[src/rtl/tmds_channel_encoder.sv]
`default_nettype none
// ============================================================================
// Module      : tmds_channel_encoder (with tm_choice transition-minimisation stage)
// Description : Single-channel TMDS 8b/10b encoder with running-disparity DC
//               balancing and control tokens. Optional disparity monitor
//               enabled by defining TMDS_DISPARITY_MON_EN.
// Revision    : 1.0 - initial release
// ============================================================================

module tm_choice (
   input  logic [7:0] data_in,
   output logic [8:0] q_m
);

   logic [3:0] w_ones;
   logic       w_use_xnor;
   logic [8:0] w_chain;

   always_comb begin
      w_ones = 4'd0;
      for (int i = 0; i < 8; i++) begin
         w_ones = w_ones + {3'd0, data_in[i]};
      end
      // XNOR chaining is chosen for dense words to minimise transitions.
      w_use_xnor = (w_ones > 4'd4) || ((w_ones == 4'd4) && !data_in[0]);
      w_chain    = 9'd0;
      w_chain[0] = data_in[0];
      for (int i = 1; i < 8; i++) begin
         w_chain[i] = w_use_xnor ? ~(w_chain[i-1] ^ data_in[i])
                                 :  (w_chain[i-1] ^ data_in[i]);
      end
      w_chain[8] = ~w_use_xnor;
   end

   assign q_m = w_chain;

endmodule

module tmds_channel_encoder #(
   parameter int CNT_WIDTH = 5
) (
   input  logic       clk_in,
   input  logic       rst_n_in,
   input  logic [7:0] data_in,
   input  logic [1:0] ctrl_in,
   input  logic       ve_in,
   output logic [9:0] tmds_out
`ifdef TMDS_DISPARITY_MON_EN
   ,
   output logic [CNT_WIDTH-1:0] disparity_out,
   output logic                 disparity_err
`endif
);

   localparam logic [9:0] c_TOKEN_00 = 10'b1101010100;
   localparam logic [9:0] c_TOKEN_01 = 10'b0010101011;
   localparam logic [9:0] c_TOKEN_10 = 10'b0101010100;
   localparam logic [9:0] c_TOKEN_11 = 10'b1010101011;

   logic [8:0]                  w_q_m;
   logic [8:0]                  r_q_m;
   logic                        r_ve;
   logic [1:0]                  r_ctrl;
   logic [3:0]                  w_n1;
   logic                        w_case_a;
   logic                        w_case_b;
   logic signed [CNT_WIDTH-1:0] w_diff;
   logic signed [CNT_WIDTH-1:0] w_delta;
   logic signed [CNT_WIDTH-1:0] w_cnt_next;
   logic signed [CNT_WIDTH-1:0] r_cnt;
   logic [9:0]                  w_video_sym;
   logic [9:0]                  w_ctrl_sym;
   logic [9:0]                  r_tmds;

   tm_choice u_tm_choice (
      .data_in (data_in),
      .q_m     (w_q_m)
   );

   always_ff @(posedge clk_in or negedge rst_n_in) begin
      if (!rst_n_in) begin
         r_q_m  <= 9'd0;
         r_ve   <= 1'b0;
         r_ctrl <= 2'b00;
      end else begin
         r_q_m  <= w_q_m;
         r_ve   <= ve_in;
         r_ctrl <= ctrl_in;
      end
   end

   always_comb begin
      w_n1 = 4'd0;
      for (int i = 0; i < 8; i++) begin
         w_n1 = w_n1 + {3'd0, r_q_m[i]};
      end
   end

   // N1 - N0 == 2*N1 - 8
   assign w_diff   = CNT_WIDTH'({w_n1, 1'b0}) - CNT_WIDTH'(8);
   assign w_case_a = (r_cnt == '0) || (w_n1 == 4'd4);
   assign w_case_b = (!r_cnt[CNT_WIDTH-1] && (w_n1 > 4'd4)) ||
                     ( r_cnt[CNT_WIDTH-1] && (w_n1 < 4'd4));

   always_comb begin
      w_video_sym = 10'd0;
      w_delta     = '0;
      if (w_case_a) begin
         w_video_sym = {~r_q_m[8], r_q_m[8], r_q_m[8] ? r_q_m[7:0] : ~r_q_m[7:0]};
         w_delta     = r_q_m[8] ? w_diff : -w_diff;
      end else if (w_case_b) begin
         w_video_sym = {1'b1, r_q_m[8], ~r_q_m[7:0]};
         w_delta     = (r_q_m[8] ? CNT_WIDTH'(2) : '0) - w_diff;
      end else begin
         w_video_sym = {1'b0, r_q_m[8], r_q_m[7:0]};
         w_delta     = w_diff - (r_q_m[8] ? '0 : CNT_WIDTH'(2));
      end
   end

   assign w_cnt_next = r_cnt + w_delta;

   always_comb begin
      w_ctrl_sym = c_TOKEN_00;
      case (r_ctrl)
         2'b00:   w_ctrl_sym = c_TOKEN_00;
         2'b01:   w_ctrl_sym = c_TOKEN_01;
         2'b10:   w_ctrl_sym = c_TOKEN_10;
         default: w_ctrl_sym = c_TOKEN_11;
      endcase
   end

   // Blanking forces disparity back to zero so each video run starts balanced.
   always_ff @(posedge clk_in or negedge rst_n_in) begin
      if (!rst_n_in) begin
         r_tmds <= 10'd0;
         r_cnt  <= '0;
      end else if (r_ve) begin
         r_tmds <= w_video_sym;
         r_cnt  <= w_cnt_next;
      end else begin
         r_tmds <= w_ctrl_sym;
         r_cnt  <= '0;
      end
   end

   assign tmds_out = r_tmds;

`ifdef TMDS_DISPARITY_MON_EN
   localparam logic signed [CNT_WIDTH:0] c_DISP_LIM = 10;

   logic signed [CNT_WIDTH:0] w_sum_wide;
   logic                      w_over;
   logic                      r_err;

   // One extra bit so an out-of-range sum is seen before it wraps.
   assign w_sum_wide = {r_cnt[CNT_WIDTH-1], r_cnt} + {w_delta[CNT_WIDTH-1], w_delta};
   assign w_over     = (w_sum_wide > c_DISP_LIM) || (w_sum_wide < -c_DISP_LIM);

   always_ff @(posedge clk_in or negedge rst_n_in) begin
      if (!rst_n_in) begin
         r_err <= 1'b0;
      end else if (r_ve && w_over) begin
         r_err <= 1'b1;
      end
   end

   assign disparity_out = r_cnt;
   assign disparity_err = r_err;
`endif

endmodule

`default_nettype wire

[config.mk]
export PLATFORM = asap7
export DESIGN_NAME = tmds_channel_encoder
export DESIGN_NICKNAME = d
export VERILOG_FILES = /design/src/rtl/tmds_channel_encoder.sv
export SDC_FILE = /design/constraint.sdc
export NUM_CORES = 1
export LEC_CHECK = 0
export ABC_CLOCK_PERIOD_IN_PS = 1864
export BUFFER_PORTS_ARGS = -buffer_cell BUFx2_ASAP7_75t_R
export CAP_MARGIN = 25
export CORE_MARGIN = 2
export CORE_UTILIZATION = 58
export CORNER = TC
export DETAILED_ROUTE_END_ITERATION = 6
export GPL_TIMING_DRIVEN = 0
export MAX_ROUTING_LAYER = M5
export PLACE_DENSITY = 0.8
export SYNTH_ARGS = -nofsm -noshare
export SYNTH_HDL_FRONTEND = slang
export SYNTH_SLANG_ARGS = --single-unit
[constraint.sdc]
# times in ps, capacitances in fF
create_clock -name clk_in -period 1864 [get_ports clk_in]
set_input_delay 93.2 -clock clk_in [delete_from_list [all_inputs] [get_ports clk_in]]
set_output_delay 93.2 -clock clk_in [all_outputs]
set_load 5 [all_outputs]
==> flow_summary.ini, run 1 <==
[run_status]
status = finished clean

[sta]
skew_ps = 5.34
fin_crit_sh_pct = 38.7
slew-limit-headroom_pct = 58.6
drv_slew = 0
final-hold-violation-count = 0
period_needed_ps = 721
tightest_slew_ps = 132
timing.fmax_ghz = 1.39
hold_ws_ps = 33.0
setup_tns_ps = 0
rsz0062_at_grt = false
final-setup-viol-count = 0

[route]
first_pass_iters = 4
drtIter0Drc = 37
wl_m3_um = 202
highest_layer = M5
vias = 1763
drc = 0
antenna_left = 0
avgRoutedWirePerCell_um = 1.39
m2_length_um = 157
m4_length_um = 37
wl_um = 411
post_drt_via_cell_ratio = 5.96

[final_layout]
most-common-layout-cells = 33 x INVx1, 28 x BUFx2, 26 x DFFASRHQNx1, 26 x TIEHIx1, 19 x XNOR2x2
nets = 269
drive_above_1_share_pct = 39.8
final_common_cell = INVx1
area_growth_pct = 15.7
diodes = 0

[synthesis]
async_flop_share_pct = 100
synth_area_per_cell_um2 = 0.145
synth_seq_cells = 26
yosysSeqAreaShare_pct = 34.9
synth_cell_type_count = 40
synth-main-ff-cell = DFFASRHQNx1
synth_area_um2 = 28.3
yosysWarningCount = 1
synth_cells = 195

[clocking]
h-tree-depth = 1
cts_buffers = 3
clkTransAtPathRegs_ps = 45
cts_hold_buf = 0
cts_max_path_buffers = 2
root_buffer = BUFx2
cts.sinks = 26
cts_tree = built
ctsResizeCount = 0
cts_setup_buffers = 0
clock_latency_ps = 51

[global_route]
first_global_vias = 1577
grt_max_degree = 27
overflow = 0
grtUsageTotal_pct = 5.66
grt_pass1_wl_um = 711

[critical_path]
ff2ff_setup_slack_ps = 1143
critPathMaxFanout = 9
cp_common_cell = FAx1
endpoint = r_cnt[3]$_DFF_PN0_
worstSetupStartpoint = r_q_m[1]$_DFF_PN0_
path_delay_family = adder cells
timing.critical_path.buf_inv = 4
cp.depth = 16
worstReg2RegEnd = r_cnt[3]$_DFF_PN0_
worstPathCellList = FAx1 > FAx1 > INVx1 > FAx1 > FAx1 > INVx2 > AND4x1 > AO21x1 > BUFx3 > OR5x1 > AND4x2 > BUFx6f > FAx1 > XOR2x2 > AND3x1 > OA21x2
crit_type = flip-flop to flip-flop
start_kind = flip-flop
arrival_ps = 759
slowest_stage = FAx1
setup.worst_path.end_class = flip-flop
r2r_start = r_q_m[1]$_DFF_PN0_
critical_path_required_ps = 1901
r2r_cells = 16
cp_slowest_stage_delay_ps = 114

[placed_design]
hpwl_um = 352
portBuffers = 22
place_congestion = 0.565

[die]
fp.dieW_um = 11.0
io_pins = 23
dieArea_um2 = 121
die_h_um = 11.0
initial_core_util_pct = 60.6
placementRows = 25
core-area_um2 = 46.7

[min_path]
hold_class = input port to flip-flop

[flow_run]
drv_cap = 0
sequential cells by signal (all words and copies together), names as in the netlist:
signal and flops:
tmds_out 10, r_q_m 9, r_cnt 4, r_ctrl 2
r_ve 1
final cells by class:
type | instances | area, um2
plain buffers | 9 | 0.977
clock buffers | 3 | 0.219
clock inverters | 1 | 0.0729
fillers | 270 | 14.0
inverters | 37 | 1.74
multi-input cells | 122 | 15.6
flip-flops and latches | 26 | 9.86
well taps | 50 | 1.46
tie cells | 26 | 1.14
repair buffers | 22 | 1.60
worst register-to-register path: stages (launching register included):
cell and delay, ps:
DFFASRHQNx1 79, FAx1 81, FAx1 79, INVx1 20, FAx1 29, FAx1 114, INVx2 38, AND4x1 39
AO21x1 18, BUFx3 25, OR5x1 26, AND4x2 37, BUFx6f 19, FAx1 17, XOR2x2 41, AND3x1 25
OA21x2 21
per-layer routing:
layer  vias to the layer above  track usage (%)
M7                           -                -
M6                           0                -
M5                           0             1.35
M4                          13             1.57
M3                          91             8.59
M2                         975             9.62
M1                         684                -
logic make-up after synthesis:
| kind of cell | count (synthesis) | synth area share (%) |
|---|---|---|
| adders and majority gates | 11 | 7.43 |
| AOI/OAI and AO/OA | 39 | 17.3 |
| and+or+nand+nor | 43 | 13.9 |
| buffers and inverters | 46 | 9.60 |
| DFF | 26 | 34.9 |
| xor gates and xnor gates | 29 | 16.7 |
| other | 1 | 0.155 |
stage by stage:
step	instances	instance area (um2)	worst slack [ps]	util [%]
final	296	32.7	1143	70.1
after global routing	296	32.7	1110	70.1
after CTS	296	32.7	1140	70.1
after detailed placement	292	32.4	1148	69.5
after global placement	292	32.4	1156	69.5
after floorplan	220	29.3	1203	-
synthesized netlist by cell type (all sizes together), types with 2 or more instances:
library cell | count | share of area [%]
INV | 37 | 6.1
OR3 | 8 | 2.5
OR4 | 2 | 0.72
AO31 | 2 | 1.7
NOR2 | 3 | 0.93
FA | 9 | 6.5
OA211 | 2 | 0.83
XOR2 | 6 | 3.5
AND2 | 9 | 2.8
OR2 | 2 | 0.62
DFFASRHQN | 26 | 35
AND3 | 6 | 1.9
AOI21 | 2 | 0.83
NAND2 | 7 | 2.2
AO21 | 8 | 2.5
BUF | 9 | 3.5
XNOR2 | 23 | 13
OA21 | 14 | 5.1
AO221 | 4 | 2.1
OR5 | 2 | 0.83
MAJ | 2 | 0.93
AND4 | 3 | 1.1
worst min-delay path by stage:
stage | from | end | slack (ps) | cells after the start
2_1_floorplan | rst_n_in | r_cnt[1]$_DFF_PN0_ | 72 | 0
3_3_place_gp | r_ve$_DFF_PN0_ | r_cnt[4]$_DFF_PN0_ | 92 | 2
3_5_place_dp | r_ctrl[0]$_DFF_PN0_ | tmds_out[5]$_DFF_PN0_ | 91 | 2
4_1_cts | ctrl_in[1] | r_ctrl[1]$_DFF_PN0_ | 32 | 1
5_1_grt | ctrl_in[1] | r_ctrl[1]$_DFF_PN0_ | 30 | 1
6_report | ve_in | r_ve$_DFF_PN0_ | 33 | 1
Power of run 1 is left out: the tool's default activity adds up to more than one toggle a clock period on the data nets, which glitch-free logic cannot reach.
==> run 2: changes to the inputs <==
ABC_CLOCK_PERIOD_IN_PS = 680   (was 1864)
clock period = 680 ps   (was 1864 ps; I/O delays follow)
==> run 2 against run 1 <==
  * Global-route usage is 0.12 points higher
  * Hold slack worse by 29 ps
  * Cell area is 4.3% higher
  * Count of clock-buffer cells in the layout stayed put
  * Critical endpoint unchanged
  * Largest cell class unchanged
==> flow_summary.ini, run 2 (same netlist as run 1, synthesis figures left out) <==
[die]
dieArea_um2 = 121
core-area_um2 = 46.7
placementRows = 25
die_h_um = 11.0
fp.dieW_um = 11.0
io_pins = 23
initial_core_util_pct = 60.6

[global_route]
first_global_vias = 1639
grt_pass1_wl_um = 729
grtUsageTotal_pct = 5.78
overflow = 0
grt_max_degree = 27

[sta]
hold_ws_ps = 3.98
drv_slew = 0
worst_slack_ps = 21.7
final-hold-violation-count = 0
period_needed_ps = 658
slew-limit-headroom_pct = 66.3
tightest_slew_ps = 108
fin_crit_sh_pct = 96.8
final-setup-viol-count = 0
timing.fmax_ghz = 1.52
skew_ps = 5.66

[route]
antenna_left = 0
m4_length_um = 46
post_drt_via_cell_ratio = 5.91
vias = 1856
wl_um = 429
drc = 0
wl_m3_um = 217
drtIter0Drc = 36
m2_length_um = 152
avgRoutedWirePerCell_um = 1.37
first_pass_iters = 4

[final_layout]
diodes = 0
area_growth_pct = 20.7
drive_above_1_share_pct = 43.9
nets = 287
final_common_cell = BUFx2
nFillCells = 251
finalCoreUtilization_pct = 73.1
largest_register_ffs = 10
most-common-layout-cells = 39 x BUFx2, 33 x INVx1, 26 x DFFASRHQNx1, 26 x TIEHIx1, 19 x XNOR2x2
final_cells = 314

[clocking]
clock_latency_ps = 52
cts_buffers = 3
cts_max_path_buffers = 2
clkTransAtPathRegs_ps = 46
h-tree-depth = 1
root_buffer = BUFx2
ctsResizeCount = 0
cts_tree = built
cts.sinks = 26

[placed_design]
hpwl_um = 352
place_congestion = 0.565
post-place-cells = 292
dp_slack_ps = -36.2
portBuffers = 22

[critical_path]
r2r_start = r_q_m[0]$_DFF_PN0_
arrival_ps = 697
critPathMaxFanout = 9
r2r_cells = 17
setup.worst_path.end_class = flip-flop
ff2ff_setup_slack_ps = 22
crit_type = flip-flop to flip-flop
critical_path_required_ps = 718
worstReg2RegEnd = r_cnt[3]$_DFF_PN0_
start_kind = flip-flop

[flow_run]
drv_cap = 0

[run_status]
status = finished clean

[min_path]
hold_class = input port to async pin
## run 2: changes by cell type in the layout (fill, tap and decap cells not counted)
cell	change
BUFx3	+7
BUFx2	+11
## run 2: worst max-delay path by stage
stage | startpoint | to | slack (ps) | depth (start not counted)
after floorplan | r_q_m[1]$_DFF_PN0_ | r_cnt[3]$_DFF_PN0_ | 19 | 16
after global placement | r_q_m[1]$_DFF_PN0_ | r_cnt[3]$_DFF_PN0_ | -28 | 16
after detailed placement | r_q_m[1]$_DFF_PN0_ | r_cnt[3]$_DFF_PN0_ | -36 | 16
after CTS | r_q_m[1]$_DFF_PN0_ | r_cnt[3]$_DFF_PN0_ | 3 | 17
after global routing | r_q_m[0]$_DFF_PN0_ | r_cnt[3]$_DFF_PN0_ | -1 | 17
final | r_q_m[0]$_DFF_PN0_ | r_cnt[3]$_DFF_PN0_ | 22 | 17
## run 2: area by class of cell
| type | instances | area (um2) | share of cell area, % |
|---|---|---|---|
| plain buffers | 9 | 0.977 | 2.86 |
| well taps | 50 | 1.46 | 4.27 |
| inverters | 37 | 1.74 | 5.09 |
| multi-input cells | 122 | 15.6 | 45.9 |
| flip-flops and latches | 26 | 9.86 | 28.9 |
| tie cells | 26 | 1.14 | 3.33 |
| repair buffers | 40 | 3.02 | 8.85 |
| clock inverters | 1 | 0.0729 | 0.214 |
| clock buffers | 3 | 0.219 | 0.641 |
## run 2: layer usage
layer / track usage [%] / part of all wire (%) / vias up
M3: 8.97 / 51 / 110
M1: - / - / 721
M7: - / 0 / -
M4: 1.57 / 11 / 11
M2: 9.71 / 35 / 1014
M6: - / 0 / 0
M5: 1.28 / 3.0 / 0
## run 2: per-stage QoR
stage	area (um2)	setup TNS [ps]
floorplan	29.3	0
global placement	32.4	-28.3
detailed placement	32.4	-36.2
CTS	33.5	0
global route	34.1	-1.28
finish	34.1	0
## run 2: what timing repair did
item | in CTS | in global routing
setup endpoints to repair | 1 | 1
setup buffers | 2 | 5
hold buffers | 9 | 2
endpoints found under the hold margin | 31 | 2
pin swaps | 1 | 3
## run 2: critical path: stages (launching register included)
cell         delay (ps)
DFFASRHQNx1          79
FAx1                 74
FAx1                 73
INVx1                20
FAx1                 28
FAx1                 67
BUFx3                28
INVx2                14
AND4x1               34
AO21x1               18
BUFx3                25
OR5x1                25
AND4x2               37
BUFx6f               19
FAx1                 17
XOR2x2               41
AND3x1               24
OA21x2               21
Power of run 2 is left out for the same reason.
==> run 3: changes to the inputs <==
ABC_CLOCK_PERIOD_IN_PS = 707   (was 680)
clock period = 707 ps   (was 680 ps; I/O delays follow)
==> run 3 against run 2 <==
  * Clock skew shrank 0.44 ps
  * Critical path depth unchanged
  * Non-clock buffer count is 6 lower
  * Cell count shrank 1.9%
  * Die area unchanged
  * Utilization is 1.1 points lower
  * Hold slack worse by 0.49 ps
  * Flip-flop and latch count stayed put
  * Fmax decreased by 2.5%
  * First-iteration DRC count is the same
  * Wire length is 1.2% lower
  * Via count is 1.9% lower
==> flow_summary.ini, run 3 (same netlist as run 1, synthesis figures left out) <==
[critical_path]
setup.worst_path.end_class = flip-flop
critical_path_required_ps = 745
arrival_ps = 713
crit_type = flip-flop to flip-flop
critPathMaxFanout = 9
start_kind = flip-flop
r2r_cells = 17

[clocking]
root_buffer = BUFx2
ctsResizeCount = 0
cts_buffers = 3
clkTransAtPathRegs_ps = 43
clock_latency_ps = 51
cts.sinks = 26
cts_tree = built
cts_max_path_buffers = 2
h-tree-depth = 1

[flow_run]
drv_cap = 0

[route]
antenna_left = 0
wl_um = 424
drc = 0
post_drt_via_cell_ratio = 5.91
first_pass_iters = 4
vias = 1820
drtIter0Drc = 36
avgRoutedWirePerCell_um = 1.38

[run_status]
status = finished clean

[sta]
rsz0062_at_grt = false
drv_slew = 0
hold_ws_ps = 3.49
final-setup-viol-count = 0
skew_ps = 5.22
tightest_slew_ps = 109
fin_crit_sh_pct = 95.5
final-hold-violation-count = 0
timing.fmax_ghz = 1.48
period_needed_ps = 676
slew-limit-headroom_pct = 66.1

[die]
io_pins = 23
dieArea_um2 = 121
initial_core_util_pct = 60.6
core-area_um2 = 46.7
die_h_um = 11.0
fp.dieW_um = 11.0
placementRows = 25

[global_route]
grt_max_degree = 27
grtUsageTotal_pct = 5.78
first_global_vias = 1639
grt_pass1_wl_um = 729
overflow = 0

[final_layout]
most-common-layout-cells = 38 x BUFx2, 33 x INVx1, 26 x DFFASRHQNx1, 26 x TIEHIx1, 19 x XNOR2x2
drive_above_1_share_pct = 42.6
final_cells = 308
diodes = 0
largest_register_ffs = 10
multi_input_area_um2 = 15.6
final_common_cell = BUFx2
finalCoreUtilization_pct = 72.0
nets = 281
seq_area_um2 = 9.86
area_growth_pct = 18.9
final_cell_area_um2 = 33.6
nFillCells = 257

[placed_design]
place_congestion = 0.565
portBuffers = 22
post-place-cells = 292
hpwl_um = 352
place_area_um2 = 32.4

[min_path]
hold_class = input port to flip-flop
hold-path-cell-count = 3
==> run 3: changes by cell type in the layout (fill, tap and decap cells not counted) <==
cell and delta:
BUFx2 -1, BUFx3 -5
==> run 3: metrics by stage <==
| step | worst slack (ps) | setup TNS, ps |
|---|---|---|
| global placement | -1.29 | -1.29 |
| finish | 31.5 | 0 |
| CTS | 29.8 | 0 |
| global route | 5.03 | 0 |
| floorplan | 46.0 | 0 |
| detailed placement | -9.18 | -9.18 |
==> run 3: timing repair <==
action	4_1_cts	5_1_grt
hold buffers	9	1
setup buffers	2	0
hold endpoints to repair	31	1
setup endpoints to repair	1	0
==> run 3: critical path, cell delays in order, from the launching register on <==
cell,delay [ps]
DFFASRHQNx1,81
FAx1,78
FAx1,79
INVx1,20
FAx1,30
FAx1,69
BUFx3,29
INVx2,14
AND4x1,34
AO21x1,18
BUFx3,25
OR5x1,25
AND4x2,37
BUFx6f,19
FAx1,17
XOR2x2,41
AND3x1,24
OA21x2,21
==> run 3: worst paths after layout <==
check | from | slack, ps | endpoint
worst max-delay path | r_q_m[1]$_DFF_PN0_ | 31 | r_cnt[3]$_DFF_PN0_
worst min-delay path | data_in[6] | 3 | r_q_m[6]$_DFF_PN0_
worst max register to register | r_q_m[1]$_DFF_PN0_ | 31 | r_cnt[3]$_DFF_PN0_
worst min register to register | r_ctrl[0]$_DFF_PN0_ | 86 | tmds_out[7]$_DFF_PN0_
max in group asynchronous | rst_n_in | 670 | r_q_m[2]$_DFF_PN0_
min in group asynchronous | rst_n_in | 6 | r_cnt[4]$_DFF_PN0_
==> run 3: cell type report <==
type                    count  area share (%)
plain buffers               9            2.91
tie cells                  26            3.38
clock inverters             1           0.217
flip-flops and latches     26            29.3
multi-input cells         122            46.6
repair buffers             34            7.46
well taps                  50            4.34
inverters                  37            5.16
clock buffers               3           0.651
==> run 3: per-layer routing <==
layer  routed length (um)  global-route usage (%)
M7                      0                       -
M4                     38                    1.57
M3                    214                    8.97
M6                      0                       -
M5                     13                    1.28
M2                    157                    9.71
Power of run 3 is left out for the same reason.
